$ cat config.mk
export PLATFORM = ihp-sg13g2
export DESIGN_NAME = fft2_butterfly_probe_flat
export DESIGN_NICKNAME = d
export VERILOG_FILES = /design/src/rtl/fft2_butterfly_probe_if.sv /design/src/rtl/fft2_butterfly_probe.sv /design/src/flat_wrapper.sv
export SDC_FILE = /design/constraint.sdc
export NUM_CORES = 1
export LEC_CHECK = 0
export BUFFER_PORTS_ARGS = -buffer_cell sg13g2_buf_2
export CAP_MARGIN = 15
export CORE_ASPECT_RATIO = 0.9
export CORE_MARGIN = 30
export CORE_UTILIZATION = 35
export CTS_CLUSTER_DIAMETER = 60
export DETAILED_ROUTE_END_ITERATION = 8
export SLEW_MARGIN = 0
export SYNTH_ARGS = -nofsm -noshare
export SYNTH_HDL_FRONTEND = slang
export SYNTH_SLANG_ARGS = --single-unit
$ cat constraint.sdc
create_clock -name CLK -period 1.36 [get_ports CLK]
set_input_delay 0.136 -clock CLK [delete_from_list [all_inputs] [get_ports CLK]]
set_output_delay 0.136 -clock CLK [all_outputs]
set_load 0.05 [all_outputs]
$ cat src/rtl/fft2_butterfly_probe_if.sv
// Butterfly sample/result bus plus capture control and readback.
// No backpressure anywhere: the master presents a pair whenever in_valid is high.
interface fft2_butterfly_probe_if #(
  parameter int DATA_WIDTH = 4,
  parameter int OUT_WIDTH  = 5,
  parameter int CAP_DEPTH  = 16
);
  localparam int AW = $clog2(CAP_DEPTH);

  logic                         in_valid;
  logic signed [DATA_WIDTH-1:0] real_in_0;
  logic signed [DATA_WIDTH-1:0] real_in_1;
  logic signed [DATA_WIDTH-1:0] imag_in_0;
  logic signed [DATA_WIDTH-1:0] imag_in_1;
  logic                         out_valid;
  logic signed [OUT_WIDTH-1:0]  real_sum;
  logic signed [OUT_WIDTH-1:0]  real_diff;
  logic signed [OUT_WIDTH-1:0]  imag_sum;
  logic signed [OUT_WIDTH-1:0]  imag_diff;
  logic                         cap_arm;
  logic                         cap_done;
  logic [AW-1:0]                cap_rd_addr;
  logic [4*OUT_WIDTH-1:0]       cap_rd_data;

  modport master (
    output in_valid, real_in_0, real_in_1, imag_in_0, imag_in_1, cap_arm, cap_rd_addr,
    input  out_valid, real_sum, real_diff, imag_sum, imag_diff, cap_done, cap_rd_data
  );

  modport slave (
    input  in_valid, real_in_0, real_in_1, imag_in_0, imag_in_1, cap_arm, cap_rd_addr,
    output out_valid, real_sum, real_diff, imag_sum, imag_diff, cap_done, cap_rd_data
  );
endinterface

$ cat src/rtl/fft2_butterfly_probe.sv
// Radix-2 butterfly (X0=x0+x1, X1=x0-x1) with a capture buffer; 2-clock latency, one pair/clock.
// No backpressure: every valid pair is accepted and results are never stalled.
module fft2_butterfly_probe #(
  parameter int DATA_WIDTH = 4,
  parameter int OUT_WIDTH  = 5,
  parameter int CAP_DEPTH  = 16
) (
  input logic                   CLK,
  input logic                   reset,
  fft2_butterfly_probe_if.slave bus
);
  localparam int AW = $clog2(CAP_DEPTH);
  localparam int WW = 4 * OUT_WIDTH;

  generate
    if (OUT_WIDTH < DATA_WIDTH + 1) begin : g_width_check
      $error("OUT_WIDTH must be at least DATA_WIDTH+1");
    end
    if (CAP_DEPTH < 2 || (1 << AW) != CAP_DEPTH) begin : g_depth_check
      $error("CAP_DEPTH must be a power of two and at least 2");
    end
  endgenerate

  typedef enum logic [1:0] {IDLE, CAPTURE, DONE} cap_state_t;

  logic                         s1_vld;
  logic signed [DATA_WIDTH-1:0] s1_r0, s1_r1, s1_i0, s1_i1;
  logic signed [OUT_WIDTH-1:0]  r0_x, r1_x, i0_x, i1_x;
  logic                         out_vld;
  logic signed [OUT_WIDTH-1:0]  real_sum, real_diff, imag_sum, imag_diff;
  cap_state_t                   state;
  logic [AW-1:0]                wr_ptr;
  logic                         cap_done_q;
  logic [WW-1:0]                rd_q;
  logic [WW-1:0]                ram [CAP_DEPTH];
  logic                         cap_wr;
  logic [WW-1:0]                res_word;

  always_ff @(posedge CLK) begin
    if (!reset) begin
      s1_vld <= 1'b0;
      s1_r0  <= '0;
      s1_r1  <= '0;
      s1_i0  <= '0;
      s1_i1  <= '0;
    end else begin
      s1_vld <= bus.in_valid;
      if (bus.in_valid) begin
        s1_r0 <= bus.real_in_0;
        s1_r1 <= bus.real_in_1;
        s1_i0 <= bus.imag_in_0;
        s1_i1 <= bus.imag_in_1;
      end
    end
  end

  assign r0_x = {{(OUT_WIDTH-DATA_WIDTH){s1_r0[DATA_WIDTH-1]}}, s1_r0};
  assign r1_x = {{(OUT_WIDTH-DATA_WIDTH){s1_r1[DATA_WIDTH-1]}}, s1_r1};
  assign i0_x = {{(OUT_WIDTH-DATA_WIDTH){s1_i0[DATA_WIDTH-1]}}, s1_i0};
  assign i1_x = {{(OUT_WIDTH-DATA_WIDTH){s1_i1[DATA_WIDTH-1]}}, s1_i1};

  // Results hold their last values across out_valid gaps.
  always_ff @(posedge CLK) begin
    if (!reset) begin
      out_vld   <= 1'b0;
      real_sum  <= '0;
      real_diff <= '0;
      imag_sum  <= '0;
      imag_diff <= '0;
    end else begin
      out_vld <= s1_vld;
      if (s1_vld) begin
        real_sum  <= r0_x + r1_x;
        real_diff <= r0_x - r1_x;
        imag_sum  <= i0_x + i1_x;
        imag_diff <= i0_x - i1_x;
      end
    end
  end

  assign res_word = {real_sum, real_diff, imag_sum, imag_diff};
  assign cap_wr   = reset && (state == CAPTURE) && out_vld;

  always_ff @(posedge CLK) begin
    if (cap_wr) ram[wr_ptr] <= res_word;
  end

  // An arm in IDLE/DONE only changes state, so a result present that cycle is skipped.
  always_ff @(posedge CLK) begin
    if (!reset) begin
      state      <= IDLE;
      wr_ptr     <= '0;
      cap_done_q <= 1'b0;
      rd_q       <= '0;
    end else begin
      rd_q <= ram[bus.cap_rd_addr];
      case (state)
        IDLE, DONE: begin
          if (bus.cap_arm) begin
            state      <= CAPTURE;
            wr_ptr     <= '0;
            cap_done_q <= 1'b0;
          end
        end
        CAPTURE: begin
          if (out_vld) begin
            wr_ptr <= wr_ptr + 1'b1;
            if (wr_ptr == AW'(CAP_DEPTH - 1)) begin
              state      <= DONE;
              cap_done_q <= 1'b1;
            end
          end
        end
        default: state <= IDLE;
      endcase
    end
  end

  assign bus.out_valid   = out_vld;
  assign bus.real_sum    = real_sum;
  assign bus.real_diff   = real_diff;
  assign bus.imag_sum    = imag_sum;
  assign bus.imag_diff   = imag_diff;
  assign bus.cap_done    = cap_done_q;
  assign bus.cap_rd_data = rd_q;
endmodule

$ cat src/flat_wrapper.sv
// flat-port wrapper written by rule: the top's interface ports become plain ports
module fft2_butterfly_probe_flat 
#(
  parameter int DATA_WIDTH = 4,
  parameter int OUT_WIDTH  = 5,
  parameter int CAP_DEPTH  = 16
)
  (CLK, reset, bus_in_valid, bus_real_in_0, bus_real_in_1, bus_imag_in_0, bus_imag_in_1, bus_cap_arm, bus_cap_rd_addr, bus_out_valid, bus_real_sum, bus_real_diff, bus_imag_sum, bus_imag_diff, bus_cap_done, bus_cap_rd_data);
  fft2_butterfly_probe_if #(.DATA_WIDTH(DATA_WIDTH), .OUT_WIDTH(OUT_WIDTH), .CAP_DEPTH(CAP_DEPTH)) bus_i ();
  input logic CLK;
  input logic reset;
  input wire logic [$bits(bus_i.in_valid)-1:0] bus_in_valid;
  input wire logic [$bits(bus_i.real_in_0)-1:0] bus_real_in_0;
  input wire logic [$bits(bus_i.real_in_1)-1:0] bus_real_in_1;
  input wire logic [$bits(bus_i.imag_in_0)-1:0] bus_imag_in_0;
  input wire logic [$bits(bus_i.imag_in_1)-1:0] bus_imag_in_1;
  input wire logic [$bits(bus_i.cap_arm)-1:0] bus_cap_arm;
  input wire logic [$bits(bus_i.cap_rd_addr)-1:0] bus_cap_rd_addr;
  output wire logic [$bits(bus_i.out_valid)-1:0] bus_out_valid;
  output wire logic [$bits(bus_i.real_sum)-1:0] bus_real_sum;
  output wire logic [$bits(bus_i.real_diff)-1:0] bus_real_diff;
  output wire logic [$bits(bus_i.imag_sum)-1:0] bus_imag_sum;
  output wire logic [$bits(bus_i.imag_diff)-1:0] bus_imag_diff;
  output wire logic [$bits(bus_i.cap_done)-1:0] bus_cap_done;
  output wire logic [$bits(bus_i.cap_rd_data)-1:0] bus_cap_rd_data;
  assign bus_i.in_valid = bus_in_valid;
  assign bus_i.real_in_0 = bus_real_in_0;
  assign bus_i.real_in_1 = bus_real_in_1;
  assign bus_i.imag_in_0 = bus_imag_in_0;
  assign bus_i.imag_in_1 = bus_imag_in_1;
  assign bus_i.cap_arm = bus_cap_arm;
  assign bus_i.cap_rd_addr = bus_cap_rd_addr;
  assign bus_out_valid = bus_i.out_valid;
  assign bus_real_sum = bus_i.real_sum;
  assign bus_real_diff = bus_i.real_diff;
  assign bus_imag_sum = bus_i.imag_sum;
  assign bus_imag_diff = bus_i.imag_diff;
  assign bus_cap_done = bus_i.cap_done;
  assign bus_cap_rd_data = bus_i.cap_rd_data;
  fft2_butterfly_probe #(.DATA_WIDTH(DATA_WIDTH), .OUT_WIDTH(OUT_WIDTH), .CAP_DEPTH(CAP_DEPTH)) u_core (.CLK(CLK), .reset(reset), .bus(bus_i));
endmodule
## Yosys cells after proc, flatten, opt, wreduce, memory -nomap -nowiden

Memory sizes are Yosys's and may differ from the RTL's. A register that Yosys moved wholly into a read port is not among the register bits.
Cells that the tools add are included.

- Add/sub/neg operators: 5
- Div/mod/pow operators: 0
- Bitwise operators: 0
- $mul: 0
- Equal/unequal tests: 6
- Shift-type cells: 0
- Order comparisons: 0
- Mux-type cells: 13
- Reduce and logical (&&, ||, !) cells: 9

Operators by type and width:

| operator | count |
|---|---|
| $add 4x4->5 | 2 |
| $sub 4x4->5 | 2 |
| $mux 4 | 2 |
| $pmux 4 s2 | 1 |
| $mux 2 | 3 |
| $reduce_and 3->1 | 2 |
| $mux 1 | 5 |
| $add 4x1->4 const B | 1 |
| $eq 4x4->1 const B | 1 |
| $ne 2x2->1 const B | 2 |
| $pmux 2 s2 | 1 |
| $reduce_and 4->1 | 1 |
| $eq 2x1->1 const B | 1 |
| $eq 2x2->1 const B | 1 |
| $logic_and 1x1->1 | 2 |
| $logic_not 2->1 | 1 |
| $ne 2x1->1 const B | 1 |
| $pmux 1 s2 | 1 |
| $reduce_bool 2->1 | 1 |
| $reduce_or 2->1 | 1 |
| $logic_not 1->1 | 1 |

- Flip-flop bits (word level): 45
- Bits in writable memories: 320
- Memories: 1
- Bits in latches: 0
- Logic and storage cells: 47
- Bits in read-only memories: 0

Memories:

| name | depth | bits a word | rd ports | clocked after Yosys merged registers in | wr ports | RTL line | text |
|---|---|---|---|---|---|---|---|
| u_core.ram | 16 | 20 | 1 | 1 | 1 | fft2_butterfly_probe.sv:35 | `logic [WW-1:0] ram [CAP_DEPTH];` |

## Logic depth before layout (Yosys ltp)

Gate-level depths: netlist of the first run.

- Word-level depth: 5
- Mapped depth: 9

## Least setup slack after synthesis of the first run

Ideal clock, no wire load.

- Path type: register to register
- Start point: register u_core.state[0]
- End point: memory u_core.ram[10][14] (netlist bit)
- Slack: 12 ps
- Data arrival time: 1225 ps
- Setup time: 123 ps
- Stages on the path, launching flop included: 10
- Period minus slack after synthesis: 1348 ps
- Cells stage by stage: dfrbpq_1 -> buf_16 -> nor2b_2 -> nand3_1 -> buf_4 -> nand3b_1 -> nor2_1 -> buf_8 -> buf_16 -> mux2_2

- Cells in the longest elaborated chain, start to end: 5

Ends and longest elaborated chain:

| what | RTL line | text |
|---|---|---|
| start, declared | fft2_butterfly_probe.sv:31 | `cap_state_t state;` |
| start signal, assigned | fft2_butterfly_probe.sv:91 | `state <= IDLE;` |
| start signal, assigned | fft2_butterfly_probe.sv:100 | `state <= CAPTURE;` |
| start signal, assigned | fft2_butterfly_probe.sv:109 | `state <= DONE;` |
| $eq 2x1->1 | fft2_butterfly_probe.sv:82 | `assign cap_wr = reset && (state == CAPTURE) && out_vld;` |
| $logic_and 1x1->1 (2 in series) | fft2_butterfly_probe.sv:82 |  |
| $mux 1 | fft2_butterfly_probe.sv:85 | `if (cap_wr) ram[wr_ptr] <= res_word;` |
| $mux 1 (implied by the code) | fft2_butterfly_probe.sv:85 |  |
| end, declared | fft2_butterfly_probe.sv:35 |  |

No other way between the ends.

## Worst setup path in the final report of the first run

- Start point: register u_core.state[0]
- End point: memory u_core.ram[14][8] (netlist bit)

Same word-level chain as after synthesis.

==> results by group, run 1 <==
Status
  • Status: finished, violations left
  • Failing checks: negative setup slack

Floorplan
  • Die ar.: 0.124 mm2
  • IO Pins: 66
  • TAP cells: 0
  • Core area: 0.0850 mm2
  • FP Rows: 73
  • Die W: 369 um
  • Initial Utilization: 0.353
  • Vert. Die Dim: 338 um

Worst setup path
  • Critical Path RT: 1.51 ns
  • Critical path class: reg -> reg
  • WP data arrival: 1.52 ns
  • Critical-path maximum fanout: 8
  • Critical Path Source Type: register
  • Kind of end point of the critical path: register
  • R2r worst-path depth: 8

Timing
  • Fin worst setup slack: -0.00906 ns
  • Final setup TNS: -0.0511 ns
  • Final hold viol count: 0
  • Max-fanout violation count: 0
  • Hold WS: 0.0445 ns
  • Unrepaired setup endpoints after global routing: true
  • Fin crit period: 1.37 ns
  • Worst-margin pin slew: 0.317 ns
  • Peak Freq: 730 MHz
  • Max_slew headroom: 0.874
  • Final Setup Violations: 8
  • Clock Skew: 0.00911 ns
  • Period Utilization, post-route: 1.01
  • Max-slew violations: 0

Pwr
  • Worst vdd ir: 0.00774 V
  • Register share of total power: 0.577
  • Sw power: 0.00380 W
  • Pint: 0.0209 W
  • Switching Share: 0.154
  • Clock power share: 0.380
  • Static leakage: 3250 nW
  • Combinational fraction of design power: 0.043
  • Cell Pwr Density: 662 mW/mm2

Synthesis
  • Ys Warns: 1
  • Leading area contributor after synthesis: dfrbpq_1
  • Syn_area_per_cell: 24.7 um2
  • Top cell type's share of synthesized area: 0.573
  • Yosys reg bits: 351
  • Seq/Total Area, Yosys: 0.573
  • Largest cells by area after synthesis: dfrbpq_1 57%, mux2_1 16%, mux4_1 7.8%
  • Cell variety after synth: 32
  • Post-Synthesis Cells: 1212
  • Synthesized area: 0.0300 mm2

Finish
  • Commonest cells after routing, fill and taps aside: 351 x dfrbpq_1, 351 x tiehi, 261 x mux2_1
  • Nets: 1803
  • Area Growth Syn to Fin: 24.3%
  • # diodes: 0
  • Fin cells: 1792
  • Proportion of layout cells with a drive suffix above 1: 0.164

Hold path
  • Hold depth: 3
  • Hold Path Class: in -> reg

Detailed routing
  • Initial DRC count: 400
  • Avg WL per Cell: 30.3 um
  • WL Metal2: 29.6 mm
  • Pre-antenna DRT Iters: 4
  • WL Metal3: 24.1 mm
  • Routed WL: 54.2 mm
  • Drt drc: 0
  • Via density: 5.71
  • Routed vias: 10200
  • Final ANT Viol Nets: 0
  • Metal4 wire length: 521 um

CTS
  • Clock Root Buffer: buf_16
  • Clock buffer depth: 3
  • Clk pin slew, worst setup/hold paths: 0.02 ns
  • TritonCTS Buffers: 56
  • Skew-Pair Late Insertion Delay: 0.28 ns
  • CTS H-Tree Depth: 3
  • CTS tree: done
  • CTS sink count: 351

Place
  • Dpl hpwl: 41.1 mm
  • # placed instances: 1686
  • Placer congestion estimate: 0.475
  • IO buf count: 65
  • Worst slack, placed: -0.0719 ns

Global routing
  • Grt ovf: 0
  • Largest net degree at the start of global routing: 9
  • Global-route wire length before repair: 82.4 mm
  • Total GRT Usage: 0.0565
  • Initial antenna violation count: 0
  • Vias in the first global route: 11200

Flow run
  • Max cap viols: 0
flip-flops by register name, summed over array words and instances, names as in the netlist, 5 cells and up:
name and cells:
u_core.ram 288, u_core.bus.cap_rd_data 20, u_core.bus.imag_diff 5, u_core.bus.real_diff 5
synthesized netlist by cell type:
| cell type | n |
|---|---|
| a21o_1 | 3 |
| a21oi_1 | 71 |
| a221oi_1 | 11 |
| a22oi_1 | 8 |
| and2_1 | 28 |
| and3_1 | 2 |
| buf_1 | 78 |
| buf_16 | 5 |
| buf_2 | 18 |
| buf_4 | 18 |
| buf_8 | 9 |
| dfrbpq_1 | 351 |
| inv_1 | 13 |
| mux2_1 | 261 |
| mux2_2 | 50 |
| mux4_1 | 61 |
| nand2_1 | 47 |
| nand2b_1 | 27 |
| nand3_1 | 18 |
| nand3b_1 | 2 |
| nor2_1 | 32 |
| nor2b_1 | 24 |
| nor2b_2 | 1 |
| nor3_1 | 8 |
| nor3_2 | 3 |
| nor4_1 | 1 |
| o21ai_1 | 39 |
| or2_1 | 4 |
| or2_2 | 1 |
| tiehi | 1 |
| xnor2_1 | 9 |
| xor2_1 | 8 |
what timing repair did:
action | CTS | global route
hold buffers | 13 | 0
gates resized for setup | 7 | 30
hold endpoints to repair | 13 | 0
setup endpoints to repair | 69 | 186
gates cloned | 0 | 0
setup buffers | 3 | 19
pin swaps | 1 | 4
power groups by stage:
stage                     combinational, W  clock (W)  sequential, W
after floorplan                   0.000703          0         0.0144
after global placement             0.00101          0         0.0144
after detailed placement           0.00102          0         0.0144
after CTS                          0.00105    0.00946         0.0142
after global routing               0.00115    0.00983         0.0143
final                              0.00106    0.00936         0.0142
metal layers:
layer | share of wire | global-route usage
Metal4 | 0.0096 | 0
Metal5 | 0.00018 | 0
Metal3 | 0.44 | 0.0927
Metal2 | 0.55 | 0.138
stage by stage:
stage	total power (W)	area, um2	utilization
floorplan	0.0151	32500	-
global placement	0.0154	33900	0.399
detailed placement	0.0154	33900	0.399
CTS	0.0248	36900	0.434
global route	0.0252	37300	0.438
finish	0.0247	37300	0.438
area by class of cell:
type | count | area (um2)
fillers | 4800 | 47800
flip-flops and latches | 351 | 17200
multi-input cells | 719 | 11300
repair buffers | 287 | 3430
clock buffers | 59 | 2630
tie cells | 351 | 2550
clock inverters | 12 | 78.0
inverters | 13 | 70.8
worst max-delay path: stages (launching register included):
cell and delay [ns]:
dfrbpq_1 0.18, nor2b_2 0.13, nand3_1 0.13, nand3b_1 0.17
buf_2 0.14, nor2_2 0.12, buf_8 0.13, buf_16 0.08
mux2_2 0.16
cells by family after synthesis:
logic type,after synthesis,share of synthesized area
mux,372,0.269
flops,351,0.573
buf+inv,141,0.0500
simple gates,198,0.0566
other cells,1,0.000242
xor+xnor,17,0.00823
compound gates,132,0.0428
final timing paths:
path | slack (ns) | to | startpoint
worst min-delay path | 0.04 | u_core.s1_r0[0] | bus_real_in_0[0]
worst max register to register | -0.009 | u_core.ram[14][8] | u_core.state[0]
worst min register to register | 0.31 | u_core.bus.cap_done | u_core.bus.cap_done
worst max-delay path | -0.009 | u_core.ram[14][8] | u_core.state[0]
No activity file was read; power rests on OpenSTA's default activity.
==> run 2, diff against run 1 <==
Settings changed: CTS_BUF_LIST set to sg13g2_buf_2.
==> run 2 against run 1 <==
  * The flow now finishes without violations
  * Largest power group unchanged
  * Clock-buffer cell count decreased by 2
  * Critical path type unchanged
  * Highest routed layer unchanged
  * Register-to-register slack about the same
  * Hold slack improved by 0.018 ns
  * Combinational power increased by 4%
  * Wire length increased by 0.76%
  * Cell count increased by 1.6%
  * Worst setup slack improved by 0.015 ns
  * Sequential share of layout area increased by 2.0 points
==> results by group, run 2 (synthesis gave the netlist of run 1 again) <==
Floorplan
  • TAP cells: 0 (unchanged)
  • Initial Utilization: 0.353 (unchanged)
  • Core area: 0.0850 mm2 (unchanged)
  • Die W: 369 um (unchanged)
  • FP Rows: 73 (unchanged)
  • IO Pins: 66 (unchanged)
  • Die ar.: 0.124 mm2 (unchanged)
  • Vert. Die Dim: 338 um (unchanged)

Finish
  • Commonest non-fill, non-tap cell in the layout: tiehi
  • Fin util: 0.421 (was 0.438)
  • Register with the most flip-flops: u_core.ram (unchanged)
  • # fillers: 4959 (was 4800)
  • # diodes: 0 (unchanged)
  • Area Growth Syn to Fin: 19.3% (was 24.3%)
  • Proportion of layout cells with a drive suffix above 1: 0.169 (was 0.164)
  • Nets: 1832 (was 1803)
  • Max reg flops: 288 (unchanged)
  • Commonest cells after routing, fill and taps aside: 351 x tiehi, 343 x dfrbpq_1, 261 x mux2_1 (was 351 x dfrbpq_1, 351 x tiehi, 261 x mux2_1)

Timing
  • Max-fanout violation count: 0 (unchanged)
  • Final Setup Violations: 0 (was 8)
  • Final hold viol count: 0 (unchanged)
  • Max-slew violations: 0 (unchanged)
  • Period Utilization, post-route: 0.996 (was 1.01)
  • Max_slew headroom: 0.894 (was 0.874)
  • Peak Freq: 738 MHz (was 730 MHz)
  • Unrepaired setup endpoints after global routing: true (unchanged)
  • Clock Skew: 0.0586 ns (was 0.00911 ns)
  • Worst-margin pin slew: 0.265 ns (was 0.317 ns)
  • Fin crit period: 1.35 ns (was 1.37 ns)

Place
  • Dpl hpwl: 41.1 mm (unchanged)
  • IO buf count: 65 (unchanged)
  • Placer congestion estimate: 0.475 (unchanged)

Global routing
  • Grt ovf: 0 (unchanged)
  • Largest net degree at the start of global routing: 9 (unchanged)
  • Global-route wire length before repair: 82.7 mm (was 82.4 mm)
  • Vias in the first global route: 11200 (about the same)
  • Initial antenna violation count: 1 (was 0)
  • Total GRT Usage: 0.0566 (was 0.0565)

Pwr
  • Cell Pwr Density: 511 mW/mm2 (was 662 mW/mm2)
  • Total power draw: 0.0183 W (was 0.0247 W)
  • Worst vdd ir: 0.00819 V (was 0.00774 V)
  • Static leakage: 3280 nW (was 3250 nW)

Flow run
  • Max cap viols: 0 (unchanged)

Detailed routing
  • Avg WL per Cell: 30.0 um (was 30.3 um)
  • Drt drc: 0 (unchanged)
  • Routed vias: 10300 (was 10200)
  • Via density: 5.64 (was 5.71)
  • Pre-antenna DRT Iters: 4 (unchanged)
  • Final ANT Viol Nets: 0 (unchanged)
  • Routed WL: 54.7 mm (was 54.2 mm)
  • Initial DRC count: 377 (was 400)

Worst setup path
  • Critical-path top delay cell: dfrbpq_1 (unchanged)
  • CP peak stage delay: 0.20 ns (was 0.18 ns)
  • WP data arrival: 1.70 ns (was 1.52 ns)
  • Cells along the critical path: nor2b_2 > nand3_1 > buf_2 > nor3_2 > buf_8 > nand3_1 > buf_4 > buf_8 > mux2_1 (was nor2b_2 > nand3_1 > nand3b_1 > buf_2 > nor2_2 > buf_8 > buf_16 > mux2_2)
  • Critical Path RT: 1.70 ns (was 1.51 ns)
  • Critical Path Source Type: register (unchanged)
  • Critical path class: reg -> reg (unchanged)
  • Critical-path maximum fanout: 7 (was 8)
  • Kind of end point of the critical path: register (unchanged)
  • CP bufs+invs: 4 (was 3)
  • CP top delay family: simple AND/OR/NAND/NOR gates (unchanged)

CTS
  • Clock buffer depth: 3 (unchanged)
  • CTS H-Tree Depth: 3 (unchanged)
  • TritonCTS Buffers: 56 (unchanged)
  • CTS tree: done (unchanged)
  • CTS sink count: 351 (unchanged)
  • Skew-Pair Late Insertion Delay: 0.51 ns (was 0.28 ns)
  • Clock Root Buffer: buf_2 (was buf_16)
  • Clk pin slew, worst setup/hold paths: 0.08 ns (was 0.02 ns)

Hold path
  • Hold Path Class: in -> reg (unchanged)

Status
  • Status: complete, no violations (was finished, violations left)
[run 2: cell types whose count changed in the layout (fill, tap and decap cells not counted), moves of 2 or more]
cell / change
buf_1: +7
buf_16: -53
buf_2: +51
buf_4: +6
buf_8: -2
dfrbpq_1: -8
dfrbpq_2: +8
dlygate4sd3_1: +18
inv_4: +2
[run 2: layout make-up]
class / count / area (um2) / area share
repair buffers: 316 / 3990 / 0.112
clock buffers: 57 / 517 / 0.0145
tie cells: 351 / 2550 / 0.0712
multi-input cells: 719 / 11300 / 0.317
inverters: 13 / 70.8 / 0.00198
flip-flops and latches: 351 / 17200 / 0.481
clock inverters: 14 / 99.8 / 0.00279
[run 2: tightest hold or removal path, stage by stage]
cell,delay (ns)
buf_2,0.14
a22oi_1,0.10
nand3_1,0.05
o21ai_1,0.08
[run 2: worst paths after layout]
check                                         start                         to  slack [ns]  cells after the start
worst max-delay path                u_core.state[0]         u_core.ram[13][18]       0.006                      9
worst min-delay path             bus_cap_rd_addr[1]  u_core.bus.cap_rd_data[2]        0.06                      4
worst max register to register      u_core.state[0]         u_core.ram[13][18]       0.006                      9
worst min register to register  u_core.bus.cap_done        u_core.bus.cap_done        0.32                      2
[run 2: repair_timing]
action,CTS,global route
endpoints found under the setup margin,97,198
pin swaps,4,9
hold buffers,30,1
setup buffers,6,27
resized for setup,21,43
hold endpoints to repair,24,2
[run 2: power by group]
part	internal [W]	switching [W]
sequential	0.0139	0.0000944
combinational	0.000516	0.000582
clock	0.000888	0.00228
[run 2: routing by layer]
metal | track usage | routed length [um]
Metal5 | 0 | 14
Metal3 | 0.0928 | 24300
Metal4 | 0.000239 | 533
Metal2 | 0.138 | 29800
[run 2: per-stage QoR]
step,hold slack (ns),TNS (ns),cells,worst slack [ns],area [um2]
after CTS,0.0210,-0.228,1793,-0.0254,35200
after global routing,0.0612,-1.39,1821,-0.0670,35800
after detailed placement,0.299,-1.37,1686,-0.0719,33900
after global placement,0.298,-1.34,1686,-0.0647,33900
final,0.0622,0,1821,0.00572,35800
after floorplan,0.242,0,1562,0.0121,32500
==> run 3, diff against run 2 <==
Clock period 1.36 ns to 1.09 ns, I/O delays scaled along.
==> run 3 against run 2 <==
  * The run now ends with negative setup slack unresolved
  * Cell count up 3.5%
  * Via count up 2.4%
  * Sequential share of layout area down 2.3 points
  * Global-route usage up 0.26 points
  * Total power up 26%
  * Critical endpoint is now u_core.ram[2][18]
==> results by group, run 3 (synthesis gave the netlist of run 1 again) <==
Status
  • Status: finished, violations left (was complete, no violations)
  • Failing checks: negative setup slack

Place
  • IO buf count: 65 (unchanged)
  • Dpl hpwl: 42.6 mm (was 41.1 mm)
  • Placer congestion estimate: 0.476 (was 0.475)
  • # placed instances: 1719 (was 1686)
  • Placed cell areas: 0.0346 mm2 (was 0.0339 mm2)

Detailed routing
  • Initial DRC count: 372 (was 377)
  • WL Metal3: 25.1 mm (was 24.3 mm)
  • Pre-antenna DRT Iters: 4 (unchanged)
  • Top layer in use: Metal5 (unchanged)
  • Routed WL: 58.0 mm (was 54.7 mm)
  • Final ANT Viol Nets: 0 (unchanged)
  • Metal4 wire length: 1.17 mm (was 533 um)
  • Via density: 5.59 (was 5.64)
  • Routed vias: 10500 (was 10300)
  • WL Metal2: 31.7 mm (was 29.8 mm)
  • Avg WL per Cell: 30.8 um (was 30.0 um)
  • Drt drc: 0 (unchanged)

Finish
  • Fin cells: 1885 (was 1821)
  • Max reg flops: 288 (unchanged)
  • Final instance area: 0.0376 mm2 (was 0.0358 mm2)
  • # diodes: 0 (unchanged)
  • Nets: 1900 (was 1832)
  • Fin util: 0.442 (was 0.421)
  • Proportion of layout cells with a drive suffix above 1: 0.189 (was 0.169)
  • Commonest cells after routing, fill and taps aside: 351 x tiehi, 326 x dfrbpq_1, 261 x mux2_1 (was 351 x tiehi, 343 x dfrbpq_1, 261 x mux2_1)
  • Commonest non-fill, non-tap cell in the layout: tiehi (unchanged)
  • Area Growth Syn to Fin: 25.5% (was 19.3%)
  • Register with the most flip-flops: u_core.ram (unchanged)

Pwr
  • Combinational fraction of design power: 0.070 (was 0.060)
  • Static leakage: 3230 nW (was 3280 nW)
  • Register share of total power: 0.759 (was 0.766)
  • Cell Pwr Density: 611 mW/mm2 (was 511 mW/mm2)
  • Pint: 0.0193 W (was 0.0153 W)
  • Total power draw: 0.0230 W (was 0.0183 W)
  • Sw power: 0.00373 W (was 0.00295 W)
  • Switching Share: 0.162 (about the same)
  • Worst vdd ir: 0.00889 V (was 0.00819 V)
  • Clock power share: 0.171 (was 0.173)

Floorplan
  • Die W: 369 um (unchanged)
  • Die ar.: 0.124 mm2 (unchanged)
  • Core area: 0.0850 mm2 (unchanged)
  • Initial Utilization: 0.353 (unchanged)
  • FP Rows: 73 (unchanged)
  • Vert. Die Dim: 338 um (unchanged)
  • IO Pins: 66 (unchanged)
  • TAP cells: 0 (unchanged)

Worst setup path
  • Critical-path maximum fanout: 4 (was 7)
  • Kind of end point of the critical path: register (unchanged)
  • Critical path class: reg -> reg (unchanged)
  • R2R Path Start: u_core.state[0] (unchanged)
  • CP Launch Point: u_core.state[0] (unchanged)
  • Critical Path Source Type: register (unchanged)
  • CP top delay family: simple AND/OR/NAND/NOR gates (unchanged)
  • Critical-path top delay cell: dfrbpq_2 (was dfrbpq_1)
  • WP data arrival: 1.73 ns (was 1.70 ns)
  • Critical Path RT: 1.47 ns (was 1.70 ns)
  • Cells along the critical path: nor2b_2 > nand3_1 > nand3b_1 > buf_4 > nor3_2 > buf_2 > buf_8 > mux2_1 (was nor2b_2 > nand3_1 > buf_2 > nor3_2 > buf_8 > nand3_1 > buf_4 > buf_8 > mux2_1)
  • CP bufs+invs: 3 (was 4)
  • CP peak stage delay: 0.22 ns (was 0.20 ns)

Hold path
  • Worst Min Path Start: bus_cap_rd_addr[3] (was bus_cap_rd_addr[1])
  • Hold Path Class: in -> reg (unchanged)

CTS
  • CTS tree: done (unchanged)
  • Clock buffer depth: 3 (unchanged)
  • TritonCTS Buffers: 55 (was 56)
  • CTS H-Tree Depth: 3 (unchanged)
  • Clk pin slew, worst setup/hold paths: 0.09 ns (was 0.08 ns)
  • Skew-Pair Late Insertion Delay: 0.51 ns (about the same)
  • Clock Root Buffer: buf_2 (unchanged)
  • CTS sink count: 351 (unchanged)

Global routing
  • Vias in the first global route: 11300 (was 11200)
  • Total GRT Usage: 0.0593 (was 0.0566)
  • Initial antenna violation count: 1 (unchanged)
  • Largest net degree at the start of global routing: 9 (unchanged)
  • Grt ovf: 0 (unchanged)
  • Global-route wire length before repair: 85.0 mm (was 82.7 mm)

Timing
  • Max-fanout violation count: 0 (unchanged)
  • Unrepaired setup endpoints after global routing: true (unchanged)
  • Peak Freq: 742 MHz (was 738 MHz)
  • Period Utilization, post-route: 1.24 (was 0.996)
  • Fin worst setup slack: -0.258 ns (was 0.00572 ns)
  • Final hold viol count: 0 (unchanged)
  • Max-slew violations: 0 (unchanged)
  • Clock Skew: 0.0361 ns (was 0.0586 ns)
  • Fin crit period: 1.35 ns (about the same)
  • Worst-margin pin slew: 0.224 ns (was 0.265 ns)
  • Max_slew headroom: 0.911 (was 0.894)
  • Final Setup Violations: 289 (was 0)
  • Hold WS: 0.0482 ns (was 0.0622 ns)

Flow run
  • Max cap viols: 0 (unchanged)
## run 3: layout make-up
class / count / area [um2]
Sequential cell: 351 / 17200
Clock inverter: 9 / 67.1
Clock buffer: 57 / 517
Tie cell: 351 / 2550
Timing Repair Buffer: 385 / 5850
Multi-Input combinational cell: 719 / 11300
Inverter: 13 / 70.8
Fill cell: 4819 / 47400
## run 3: final timing paths
check / endpoint / slack [ns] / cells after the start
max: u_core.ram[2][18] / -0.26 / 8
min: u_core.bus.cap_rd_data[13] / 0.05 / 4
max reg2reg: u_core.ram[2][18] / -0.26 / 8
min reg2reg: u_core.ram[2][1] / 0.33 / 1
## run 3: power by group through the flow
stage | Sequential (W) | Combinational (W) | Clock (W)
3_5_place_dp | 0.0179 | 0.00134 | 0
2_1_floorplan | 0.0179 | 0.000881 | 0
6_report | 0.0175 | 0.00161 | 0.00393
5_1_grt | 0.0174 | 0.00174 | 0.00444
3_3_place_gp | 0.0179 | 0.00133 | 0
4_1_cts | 0.0175 | 0.00146 | 0.00398
## run 3: worst min-delay path, delay by kind of cell
kind                   cells  cell delay, ns
and+or+nand+nor            1            0.06
buffers and inverters      2            0.26
AOI/OAI and AO/OA          1            0.07
## run 3: metrics by stage
step,setup WS (ns),TNS (ns)
final,-0.258,-55.72
after global routing,-0.337,-76.26
after CTS,-0.241,-50.33
after detailed placement,-0.239,-51.85
after global placement,-0.245,-49.13
after floorplan,-0.251,-32.10
## run 3: what timing repair did
action | in CTS | in global routing
gates resized for setup | 59 | 101
cloned | 0 | 0
endpoints found under the hold margin | 27 | 7
pin swaps | 7 | 9
setup endpoints to repair | 310 | 316
setup buffers | 13 | 54
hold buffers | 37 | 1
## run 3: per-layer routing
| layer | up-vias | global-route usage |
|---|---|---|
| Metal1 | 5615 | - |
| Metal2 | 4777 | 0.146 |
| Metal3 | 135 | 0.0953 |
| Metal4 | 2 | 0.00123 |
| Metal5 | - | 0 |
